$ cat config.mk
export PLATFORM = asap7
export DESIGN_NAME = density_estimator
export DESIGN_NICKNAME = d
export VERILOG_FILES = /design/src/rtl/density_pkg.sv /design/src/rtl/debounce_sync.sv /design/src/rtl/density_estimator.sv
export SDC_FILE = /design/constraint.sdc
export NUM_CORES = 1
export LEC_CHECK = 0
export ABC_AREA = 1
export BUFFER_PORTS_ARGS = -buffer_cell BUFx2_ASAP7_75t_R
export CAP_MARGIN = 20
export CORE_ASPECT_RATIO = 0.7
export CORE_MARGIN = 2
export CORE_UTILIZATION = 67
export CORNER = BC
export CTS_CLUSTER_SIZE = 40
export DETAILED_ROUTE_END_ITERATION = 8
export GPL_TIMING_DRIVEN = 0
export PLACE_DENSITY = 0.87
export SLEW_MARGIN = 10
export SYNTH_ARGS = -nofsm -noshare
export SYNTH_HDL_FRONTEND = slang
export SYNTH_HIERARCHICAL = 1
export SYNTH_MINIMUM_KEEP_SIZE = 0
export SYNTH_SLANG_ARGS = --single-unit
$ cat constraint.sdc
# times in ps, capacitances in fF
create_clock -name clk -period 730 [get_ports clk]
set_input_delay 36.5 -clock clk [delete_from_list [all_inputs] [get_ports clk]]
set_output_delay 36.5 -clock clk [all_outputs]
set_load 1 [all_outputs]
$ cat src/rtl/density_pkg.sv
// Shared level encodings and default parameters for the lane density estimator.
package density_pkg;

    typedef enum logic [1:0] {
        LVL_NONE = 2'd0,
        LVL_LOW  = 2'd1,
        LVL_MED  = 2'd2,
        LVL_HIGH = 2'd3
    } level_t;

    localparam int DEF_WINDOW   = 1000;
    localparam int DEF_DEBOUNCE = 4;
    localparam int DEF_CNT_W    = 8;
    localparam int DEF_T1       = 4;
    localparam int DEF_T2       = 10;
    localparam int DEF_T3       = 20;
    localparam int DEF_HYST     = 2;

endpackage

$ cat src/rtl/debounce_sync.sv
// Two-flop synchroniser followed by a run-length debouncer; pulses rise
// for one cycle on the same edge the stable level goes from 0 to 1.
module debounce_sync #(
    parameter int DEBOUNCE = 4
) (
    input  logic clk,
    input  logic reset_n,
    input  logic detector,
    output logic rise
);

    localparam int RUN_W = (DEBOUNCE > 1) ? $clog2(DEBOUNCE) : 1;
    localparam logic [RUN_W-1:0] RUN_LAST = RUN_W'(DEBOUNCE - 1);

    logic             sync_a;
    logic             sync_b;
    logic             level;
    logic [RUN_W-1:0] run;

    always_ff @(posedge clk or negedge reset_n) begin
        if (!reset_n) begin
            sync_a <= 1'b0;
            sync_b <= 1'b0;
            level  <= 1'b0;
            rise   <= 1'b0;
            run    <= '0;
        end else begin
            sync_a <= detector;
            sync_b <= sync_a;
            rise   <= 1'b0;
            // Any cycle that agrees with the stable level restarts the run.
            if (sync_b == level) begin
                run <= '0;
            end else if (run == RUN_LAST) begin
                level <= sync_b;
                rise  <= sync_b;
                run   <= '0;
            end else begin
                run <= run + 1'b1;
            end
        end
    end

endmodule

$ cat src/rtl/density_estimator.sv
// Per-lane traffic density estimator: counts debounced vehicle events per
// fixed window and quantises the count to a 2-bit level with downgrade hysteresis.
module density_estimator
    import density_pkg::*;
#(
    parameter int WINDOW   = DEF_WINDOW,
    parameter int DEBOUNCE = DEF_DEBOUNCE,
    parameter int CNT_W    = DEF_CNT_W,
    parameter int T1       = DEF_T1,
    parameter int T2       = DEF_T2,
    parameter int T3       = DEF_T3,
    parameter int HYST     = DEF_HYST
) (
    input  logic       clk,
    input  logic       reset_n,
    input  logic       detector,
    input  logic       enable,
    output logic [1:0] density,
    output logic       density_valid
);

    localparam int WIN_W = $clog2(WINDOW);
    localparam logic [WIN_W-1:0] WIN_LAST = WIN_W'(WINDOW - 1);
    localparam logic [CNT_W-1:0] CNT_MAX  = '1;

    function automatic logic [CNT_W-1:0] sat_add(input logic [CNT_W-1:0] a,
                                                 input logic [CNT_W-1:0] b);
        logic [CNT_W:0] sum;
        sum = {1'b0, a} + {1'b0, b};
        return sum[CNT_W] ? CNT_MAX : sum[CNT_W-1:0];
    endfunction

    function automatic level_t quantise(input logic [CNT_W-1:0] c);
        if (c >= CNT_W'(T3)) return LVL_HIGH;
        if (c >= CNT_W'(T2)) return LVL_MED;
        if (c >= CNT_W'(T1)) return LVL_LOW;
        return LVL_NONE;
    endfunction

    // Upgrades take effect at once; downgrades only once the count falls
    // HYST vehicles below the threshold of the current level.
    function automatic level_t next_level(input level_t cur, input logic [CNT_W-1:0] c);
        level_t up;
        level_t dn;
        up = quantise(c);
        dn = quantise(sat_add(c, CNT_W'(HYST)));
        if (up >= cur) return up;
        return (dn < cur) ? dn : cur;
    endfunction

    logic             vehicle;
    logic [WIN_W-1:0] win_cnt;
    logic [CNT_W-1:0] veh_cnt;
    level_t           level_q;
    logic             vld_p1;
    logic [CNT_W-1:0] cnt_p0;
    logic             close_p0;

    debounce_sync #(.DEBOUNCE(DEBOUNCE)) u_debounce (
        .clk      (clk),
        .reset_n  (reset_n),
        .detector (detector),
        .rise     (vehicle)
    );

    // Stage p0: count including this cycle's event, so a close-cycle event
    // lands in the closing window.
    assign cnt_p0   = sat_add(veh_cnt, CNT_W'(vehicle));
    assign close_p0 = enable && (win_cnt == WIN_LAST);

    always_ff @(posedge clk or negedge reset_n) begin
        if (!reset_n) begin
            win_cnt <= '0;
            veh_cnt <= '0;
            level_q <= LVL_NONE;
            vld_p1  <= 1'b0;
        end else begin
            vld_p1 <= 1'b0;
            if (close_p0) begin
                win_cnt <= '0;
                veh_cnt <= '0;
                level_q <= next_level(level_q, cnt_p0);
                vld_p1  <= 1'b1;
            end else if (enable) begin
                win_cnt <= win_cnt + 1'b1;
                veh_cnt <= cnt_p0;
            end
        end
    end

    // Stage p1: registered outputs, one cycle after the close cycle.
    assign density       = level_q;
    assign density_valid = vld_p1;

endmodule

==> results of run 1 <==
power by group:
part	total [uW]	internal, uW	switching [uW]
clock	25.2	7.00	18.2
combinational	64.3	28.8	35.5
sequential	77.8	61.8	16.0
flip-flops by register name, indices dropped and copies added (netlist names):
signal and flops:
u_debounce/level 1, density 2, u_debounce/run 2, u_debounce/sync_b 1, u_debounce/sync_a 1, veh_cnt 8
density_valid 1, win_cnt 10, u_debounce/rise 1
worst min-delay path by stage:
| stage | end | depth (start not counted) | from |
|---|---|---|---|
| 2_1_floorplan | density[0]$_DFFE_PN0P_ | 0 | reset_n |
| 3_3_place_gp | u_debounce/sync_b$_DFF_PN0_ | 1 | u_debounce/sync_a$_DFF_PN0_ |
| 3_5_place_dp | u_debounce/sync_b$_DFF_PN0_ | 1 | u_debounce/sync_a$_DFF_PN0_ |
| 4_1_cts | u_debounce/sync_a$_DFF_PN0_ | 2 | detector |
| 5_1_grt | u_debounce/sync_a$_DFF_PN0_ | 2 | detector |
| 6_report | win_cnt[4]$_DFFE_PN0P_ | 1 | reset_n |
per-stage QoR:
stage	std cells	instance area [um2]	total power (uW)
floorplan	248	30.38	135.4
global placement	292	31.93	141.4
detailed placement	292	31.93	142.8
CTS	297	32.32	167.4
global route	297	32.32	172.7
finish	297	32.32	167.2
worst max-delay path, cell delays in order, from the launching register on:
cell,delay [ps]
DFFASRHQNx1,61
INVx4,11
NAND2x2,17
NOR2x2,19
NAND3x2,24
OAI21x1,28
NOR2x2,14
NAND2x1,10
AOI21x1,13
NAND2x2,12
INVx2,7
NAND2x1,7
OAI21x1,14
NAND2x1,12
NAND2x2,10
cell families (layout without fill, tap and decap cells):
| family | after synthesis | after routing | share of synthesized area [%] |
|---|---|---|---|
| and+or+nand+nor | 86 | 86 | 31.96 |
| AOI/OAI and AO/OA | 50 | 50 | 19.36 |
| buffers and inverters | 50 | 61 | 8.960 |
| DFF | 27 | 27 | 34.94 |
| xor gates and xnor gates | 8 | 8 | 4.480 |
| other | 2 | 27 | 0.2987 |
repair_timing:
action / CTS / global route
setup buffers: 0 / 0
hold buffers: 1 / 0
endpoints found under the hold margin: 1 / 0
setup endpoints to repair: 0 / 0
routing by layer:
metal	vias to the layer above	routed length, um	GRT usage [%]
M1	758	-	-
M2	1034	174	12.12
M3	93	209	9.865
M4	8	44	1.542
M5	0	3	0.6322
M6	0	0	0
M7	-	0	0
placed cells by master, fill, tap and decap left out:
master / synthesis / routed
AO22x1: 6 / 6
NAND3x1: 6 / 6
NAND2x2: 7 / 7
BUFx3: 2 / 2
XOR2x2: 5 / 5
AO32x1: 1 / 1
INVx4: 3 / 3
OA21x2: 3 / 3
OR4x1: 3 / 3
TIEHIx1: 2 / 27
AND3x1: 5 / 5
OAI21x1: 17 / 17
AO21x1: 7 / 7
AND5x1: 2 / 2
NOR2x2: 6 / 6
DFFASRHQNx1: 27 / 27
INVx5: 0 / 1
INVx2: 6 / 6
INVx3: 1 / 1
NAND3x2: 1 / 1
NAND2x1: 23 / 23
OR5x1: 2 / 2
AND4x1: 4 / 4
OA211x2: 1 / 1
INVx1: 37 / 37
BUFx2: 0 / 10
XNOR2x1: 2 / 2
BUFx6f: 1 / 1
NOR2x1: 18 / 18
NOR3x1: 3 / 3
XNOR2x2: 1 / 1
AND2x2: 6 / 6
AOI21x1: 15 / 15
cell type report:
cell class	instances	area [um2]	area share, %
timing repair buffer	7	0.5103	1.579
tie	27	1.181	3.654
multi-input combinational	144	16.34	50.56
buffer	3	0.3208	0.9923
sequential	27	10.24	31.66
clock inverter	1	0.1021	0.3157
clock buffer	3	0.2187	0.6766
tap	38	1.108	3.428
inverter	47	2.304	7.127
==> impl_metrics.ini, run 1 <==
[global_route]
grt_max_degree = 28
overflow = 0
grt_pass1_wl_um = 751
grt_usage_pct = 4.992
grt_pass1_vias = 1700

[worst_setup_path]
rr_endpoint = density[0]$_DFFE_PN0P_
startpoint_type = register
worstPathArrival_ps = 303
setup.worst_path.class = reg2reg
timing.rr.start = veh_cnt[0]$_DFFE_PN0P_
required_ps = 756
r2r_cells = 14
cp_max_fo = 6
rrSetupSlack_ps = 453
cp-startpoint = veh_cnt[0]$_DFFE_PN0P_
endpoint = density[0]$_DFFE_PN0P_
end_kind = register

[place]
io_buffers = 6
pre_cts_slack_ps = 460.8
gp_routability_congestion = 0.5725
dp_hpwl_um = 360.6

[final_layout]
utilization_pct = 80.47
drive_above_1_share_pct = 20.85
n_antenna_cell = 0
syn2layout_area_growth_pct = 10.35
fillerInstances = 219
nNetsFinal = 264

[clock_network]
root_buffer = BUFx2
cts_resized = 0
insertion_delay_ps = 40
clock_sinks = 27
htreeDepth = 1
cts_tree = done
clock_path_buffers = 2
path_clk_slew_ps = 37
cts_made_buffers = 3

[timing]
tns_ps = 0
fin_crit_sh_pct = 37.90
finalCriticalPeriod_ps = 276.7
skew_ps = 4.158
max_slew_margin_pct = 72.89
slew_viol_final = 0
finalHoldViolCount = 0
max_clock_freq_mhz = 3614
rsz0062_at_grt = false
setup_viol = 0
hold_slack_ps = 2.388
setup_ws_ps = 453.3
worst_pin_slew_ps = 86.75

[worst_hold_path]
hold_path_class = in2async

[synthesis]
synth.distinct_cells = 31
synthTopCellsByCount = 37 x INVx1, 27 x DFFASRHQNx1, 23 x NAND2x1
yosys_warnings = 33
ys_ff_latch = 27
async_flop_share_pct = 100.0
synth_top_area_share_pct = 34.94
yosysTopAreaCell = DFFASRHQNx1
synth.most_common_cell = INVx1
yosys-top-cells-area = DFFASRHQNx1 35%, NAND2x1 6.9%, OAI21x1 6.8%
syn_avg_cell_area_um2 = 0.1313
synthesis.instances = 223
synth_seq_area_share_pct = 34.94
synth_area_um2 = 29.29
synthFlopType = DFFASRHQNx1

[detailed_routing]
drc_errors = 0
vias = 1893
drt-initial-drc-count = 17
routedWlPerCell_um = 1.455
dr.pass1.iters = 2
via_per_inst = 6.374
ant_nets = 0
drt_wl_total_um = 432

[flow_run]
max_cap_viol_count = 0

[power_and_ir_drop]
p_leak_uw = 0.01698
pwr_density_cell_mw_per_mm2 = 5174
irDropWorstVdd_v = 0.001721

[status]
outcome = complete, no violations

[floorplan]
dieHeight_um = 9.531
initial_utilization_pct = 72.92
die-area_um2 = 113.4
io_pins = 7
die_w_um = 11.90
rows = 19
core_um2 = 40.17
No activity file was read; power rests on OpenSTA's default activity.
==> run 2, diff against run 1 <==
--- a/config.mk
+++ b/config.mk
@@ -10,12 +10,12 @@
 export CAP_MARGIN = 20
 export CORE_ASPECT_RATIO = 0.7
 export CORE_MARGIN = 2
-export CORE_UTILIZATION = 67
+export CORE_UTILIZATION = 62
 export CORNER = BC
 export CTS_CLUSTER_SIZE = 40
 export DETAILED_ROUTE_END_ITERATION = 8
 export GPL_TIMING_DRIVEN = 0
-export PLACE_DENSITY = 0.87
+export PLACE_DENSITY = 0.82
 export SLEW_MARGIN = 10
 export SYNTH_ARGS = -nofsm -noshare
 export SYNTH_HDL_FRONTEND = slang
==> constraint.sdc (replaced) <==
# times in ps, capacitances in fF
create_clock -name clk -period 270 [get_ports clk]
set_input_delay 13.5 -clock clk [delete_from_list [all_inputs] [get_ports clk]]
set_output_delay 13.5 -clock clk [all_outputs]
set_load 1 [all_outputs]
==> impl_metrics.ini, run 2 (same netlist as run 1, synthesis figures left out) <==
[clock_network]
cts_tree = done
cts_made_buffers = 3
htreeDepth = 1
clock_sinks = 27
clock_path_buffers = 2
insertion_delay_ps = 39
root_buffer = BUFx2
path_clk_slew_ps = 35

[final_layout]
drive_above_1_share_pct = 26.35
regMostFlops = win_cnt
n_antenna_cell = 0
nNetsFinal = 282
largest_reg_flops = 10
reg.largest.list = win_cnt x10, veh_cnt x8
final_cell_mix = 36 x INVx1, 27 x DFFASRHQNx1, 27 x TIEHIx1, 23 x NAND2x1, 18 x NOR2x1
syn2layout_area_growth_pct = 15.88
stdcell_count = 317
final_common_cell = INVx1

[power_and_ir_drop]
irDropWorstVdd_v = 0.006510
pwr_density_cell_mw_per_mm2 = 13570
total_power_uw = 460.4
p_leak_uw = 0.01891

[floorplan]
initial_utilization_pct = 66.52
core_um2 = 44.03
die-area_um2 = 119.1
die_w_um = 12.22
rows = 20
io_pins = 7
dieHeight_um = 9.751

[timing]
max_slew_margin_pct = 71.68
tns_ps = 0
rsz0062_at_grt = true
skew_ps = 4.915
slew_viol_final = 0
max_clock_freq_mhz = 3777
fin_crit_sh_pct = 98.05
finalHoldViolCount = 0
setup_viol = 0
worst_pin_slew_ps = 90.62
finalCriticalPeriod_ps = 264.7

[place]
gp_routability_congestion = 0.5759
place_inst = 294
io_buffers = 6
dp_hpwl_um = 351.1

[worst_setup_path]
cp_max_fo = 5
startpoint_type = register
end_kind = register
worstPathArrival_ps = 290
cp-startpoint = veh_cnt[0]$_DFFE_PN0P_
required_ps = 295
timing.rr.start = veh_cnt[0]$_DFFE_PN0P_
setup.worst_path.class = reg2reg

[global_route]
grt_pass1_wl_um = 757
grt_max_degree = 28
grt_pass1_vias = 1737
grt_usage_pct = 4.643
overflow = 0

[detailed_routing]
drt_wl_total_um = 441
drc_errors = 0
via_per_inst = 6.218
routedWlPerCell_um = 1.391
drt-initial-drc-count = 26
dr.pass1.iters = 3
ant_nets = 0
vias = 1971

[flow_run]
max_cap_viol_count = 0

[status]
outcome = complete, no violations

[worst_hold_path]
hold_path_class = in2async
==> run 2: cell types whose count changed in the layout (fill, tap and decap cells not counted), sizes merged <==
cell	before	now
BUF	13	31
==> run 2: power by group <==
group | switching [uW] | leakage [uW] | internal, uW
registers | 40.1 | 0.00293 | 167
logic | 100 | 0.0158 | 88.1
clock network | 46.8 | 0.000196 | 17.9
==> run 2: path summary, 6_finish.rpt <==
| check | slack (ps) | cells after the start | end |
|---|---|---|---|
| max reg2reg | 5 | 13 | density[1]$_DFFE_PN0P_ |
| min in group clk | 5 | 3 | win_cnt[0]$_DFFE_PN0P_ |
| min | 3 | 3 | u_debounce/run[0]$_DFF_PN0_ |
| min reg2reg | 33 | 1 | u_debounce/sync_b$_DFF_PN0_ |
| max | 5 | 13 | density[1]$_DFFE_PN0P_ |
| max in group asynchronous | 240 | 3 | veh_cnt[7]$_DFFE_PN0P_ |
==> run 2: critical path: stages, from the launching register on <==
cell and delay (ps):
DFFASRHQNx1 59, INVx4 10, NAND2x2 18, XOR2x2 31, INVx2 11, OAI21x1 23
NOR2x2 17, AOI21x1 16, NAND3x1 12, INVx1 10, NAND2x1 8, AOI21x1 12
NAND2x1 12, NAND2x2 8
==> run 2: cell type report <==
type / instances / area, um2
fillers: 241 / 10.09
clock buffers: 3 / 0.2187
flip-flops and latches: 27 / 10.24
clock inverters: 1 / 0.08748
well taps: 40 / 1.166
multi-input cells: 144 / 16.34
inverters: 47 / 2.318
plain buffers: 3 / 0.3208
tie cells: 27 / 1.181
repair buffers: 25 / 2.070
==> run 2: through the flow <==
| step | cell area [um2] | setup slack (ps) | utilization [%] | hold WS (ps) |
|---|---|---|---|---|
| after floorplan | 30.38 | 15.34 | - | -3.404 |
| after global placement | 31.99 | 2.304 | 72.65 | 14.60 |
| after detailed placement | 31.99 | 2.349 | 72.65 | 14.74 |
| after CTS | 33.17 | 1.695 | 75.33 | 4.003 |
| after global routing | 33.94 | -7.731 | 77.09 | 2.555 |
| final | 33.94 | 5.266 | 77.09 | 2.636 |
==> run 2: repair_timing <==
| item | in CTS | in global routing |
|---|---|---|
| endpoints found under the setup margin | 2 | 2 |
| setup buffers | 5 | 8 |
| hold endpoints to repair | 29 | 0 |
| hold buffers | 6 | 0 |
| gates cloned | 0 | 0 |
| pin swaps | 1 | 8 |
| gates resized for setup | 0 | 2 |
==> run 2: routing by layer <==
layer  track usage [%]  vias up  routed length [um]
M4               1.069       10                  37
M5               1.289        0                  11
M6                   0        0                   0
M7                   0        -                   0
M3               8.744      103                 211
M1                   -      793                   -
M2               11.46     1065                 181
==> run 3, diff against run 2 <==
--- a/config.mk
+++ b/config.mk
@@ -5,17 +5,15 @@
 export SDC_FILE = /design/constraint.sdc
 export NUM_CORES = 1
 export LEC_CHECK = 0
-export ABC_AREA = 1
 export BUFFER_PORTS_ARGS = -buffer_cell BUFx2_ASAP7_75t_R
-export CAP_MARGIN = 20
 export CORE_ASPECT_RATIO = 0.7
 export CORE_MARGIN = 2
-export CORE_UTILIZATION = 62
+export CORE_UTILIZATION = 61
 export CORNER = BC
 export CTS_CLUSTER_SIZE = 40
 export DETAILED_ROUTE_END_ITERATION = 8
 export GPL_TIMING_DRIVEN = 0
-export PLACE_DENSITY = 0.82
+export PLACE_DENSITY = 0.81
 export SLEW_MARGIN = 10
 export SYNTH_ARGS = -nofsm -noshare
 export SYNTH_HDL_FRONTEND = slang
==> impl_metrics.ini, run 3 <==
[synthesis]
ys_ff_latch = 27
synthTopCellsByCount = 27 x DFFASRHQNx1, 15 x INVx1, 15 x OR3x1
synth_seq_area_share_pct = 43.77
synth_area_um2 = 23.39
yosysTopAreaCell = DFFASRHQNx1
yosys_warnings = 33
synth_top_area_share_pct = 43.77
yosys-top-cells-area = DFFASRHQNx1 44%, OR3x1 5.6%, NOR2x1 4.1%
synthFlopType = DFFASRHQNx1
syn_avg_cell_area_um2 = 0.1453
synth.most_common_cell = DFFASRHQNx1
synth.distinct_cells = 32
async_flop_share_pct = 100.0
synthesis.instances = 161

[detailed_routing]
ant_nets = 0
vias = 1558
routedWlPerCell_um = 1.508
via_per_inst = 6.546
drt-m2-wl_um = 147
dr.pass1.iters = 4
drt-initial-drc-count = 78
dr_wl_m4_um = 31
routed.top_layer = M5
drt_wl_total_um = 359
drc_errors = 0
wl_m3_um = 174

[place]
io_buffers = 5
dp_hpwl_um = 267.9
gp_routability_congestion = 0.5721

[floorplan]
dieHeight_um = 9.180
core_um2 = 35.69
rows = 18
io_pins = 7
die-area_um2 = 104.7
die_w_um = 11.40
initial_utilization_pct = 65.52

[power_and_ir_drop]
irDropWorstVdd_v = 0.004085
pwr_density_cell_mw_per_mm2 = 19630
p_leak_uw = 0.01382

[clock_network]
path_clk_slew_ps = 30
htreeDepth = 1
cts_made_buffers = 3
root_buffer = BUFx2
clock_path_buffers = 2
clock_sinks = 27
cts_tree = done
post-cts-setup-buffers = 0
insertion_delay_ps = 38

[final_layout]
n_antenna_cell = 0
largest_reg_flops = 10
utilization_pct = 74.80
nNetsFinal = 207
drive_above_1_share_pct = 30.69
syn2layout_area_growth_pct = 14.15
reg.largest.list = win_cnt x10, veh_cnt x8
regMostFlops = win_cnt
final_cell_mix = 27 x DFFASRHQNx1, 27 x TIEHIx1, 20 x BUFx2, 15 x INVx1, 15 x OR3x1

[worst_setup_path]
cp_cell_sequence = INVx1, INVx1, OR4x1, AND2x2, AND4x1, MAJx2, OA21x2, AOI21x1
setup.worst_path.class = reg2reg
crit_top_cell = INVx1
cp_slowest_stage_delay_ps = 45
end_kind = register
required_ps = 295
cp_slowest_cell = OR4x1
rrSetupSlack_ps = 34
startpoint_type = register
worstPathArrival_ps = 261
cp_max_fo = 9

[timing]
setup_viol = 0
tns_ps = 0
fin_crit_sh_pct = 87.29
slew_viol_final = 0
finalHoldViolCount = 0
max_clock_freq_mhz = 4243
rsz0062_at_grt = false
worst_pin_slew_ps = 93.49
hold_slack_ps = 2.738
skew_ps = 5.076
max_slew_margin_pct = 70.78
finalCriticalPeriod_ps = 235.7

[status]
outcome = complete, no violations

[global_route]
grt_max_degree = 28
grt_usage_pct = 4.220
overflow = 0
grt_pass1_vias = 1388
grt_pass1_wl_um = 613

[worst_hold_path]
hold_path_class = in2reg

[flow_run]
max_cap_viol_count = 0
run 3: cell count changes in the layout (fill, tap and decap cells not counted), moves of 6 or more:
cell,before,now
OR3x1,0,15
BUFx3,14,0
OA21x2,3,9
AOI21x1,15,6
INVx2,7,1
NAND2x1,23,3
OAI21x1,17,6
NAND2x2,7,0
OR2x2,0,7
INVx1,36,15
NAND3x1,6,0
NOR2x1,18,11
run 3: final timing paths:
path / start / endpoint / cells past startpoint
min in group asynchronous: reset_n / density[0]$_DFFE_PN0P_ / 3
min reg2reg: u_debounce/sync_a$_DFF_PN0_ / u_debounce/sync_b$_DFF_PN0_ / 1
max in group asynchronous: reset_n / veh_cnt[1]$_DFFE_PN0P_ / 3
min: enable / win_cnt[0]$_DFFE_PN0P_ / 3
max: u_debounce/rise$_DFF_PN0_ / density[0]$_DFFE_PN0P_ / 8
max reg2reg: u_debounce/rise$_DFF_PN0_ / density[0]$_DFFE_PN0P_ / 8
run 3: routing by layer:
| layer | track usage [%] | up-vias |
|---|---|---|
| M1 | - | 605 |
| M2 | 10.14 | 879 |
| M3 | 7.861 | 69 |
| M4 | 1.608 | 5 |
| M5 | 0.8887 | 0 |
| M6 | 0 | 0 |
| M7 | 0 | - |
run 3: cells by family (layout without fill, tap and decap cells):
| kind of cell | after synthesis | count (layout) | synth area share (%) |
|---|---|---|---|
| compound gates | 39 | 39 | 19.39 |
| xor+xnor | 7 | 7 | 4.925 |
| fa+ha+maj | 2 | 2 | 1.122 |
| buf+inv | 22 | 38 | 5.549 |
| flops | 27 | 27 | 43.77 |
| other cells | 2 | 27 | 0.3741 |
| simple gates | 62 | 62 | 24.88 |
run 3: cell type report:
type,instances,area [um2]
multi-input cells,110,11.77
flip-flops and latches,27,10.24
fillers,200,8.996
tie cells,27,1.181
well taps,36,1.050
repair buffers,12,0.8748
inverters,16,0.7144
plain buffers,6,0.5832
clock buffers,4,0.2916
run 3: report_power, final:
part           internal (uW)  switching (uW)  leakage [uW]
registers                201            54.0       0.00315
logic                    110            95.0        0.0105
clock network           20.0            43.5      0.000174
run 3: timing repair:
item,CTS,global route
gates resized for setup,0,0
hold buffers,7,0
endpoints found under the hold margin,35,0
run 3: stage by stage:
stage	worst slack (ps)	instance area [um2]	cells	power (uW)
6_report	34.31	26.70	238	524.1
5_1_grt	26.43	26.70	238	540.0
4_1_cts	36.34	26.70	238	522.9
3_5_place_dp	40.35	25.89	227	461.1
3_3_place_gp	42.87	25.89	227	454.9
2_1_floorplan	54.79	24.48	186	439.5
run 3: worst max-delay path: cells and delay by family, from the launching register on:
kind,cells,cell delay (ps)
compound gates,2,26
simple gates,3,85
fa+ha+maj,1,24
flops,1,44
buf+inv,2,43
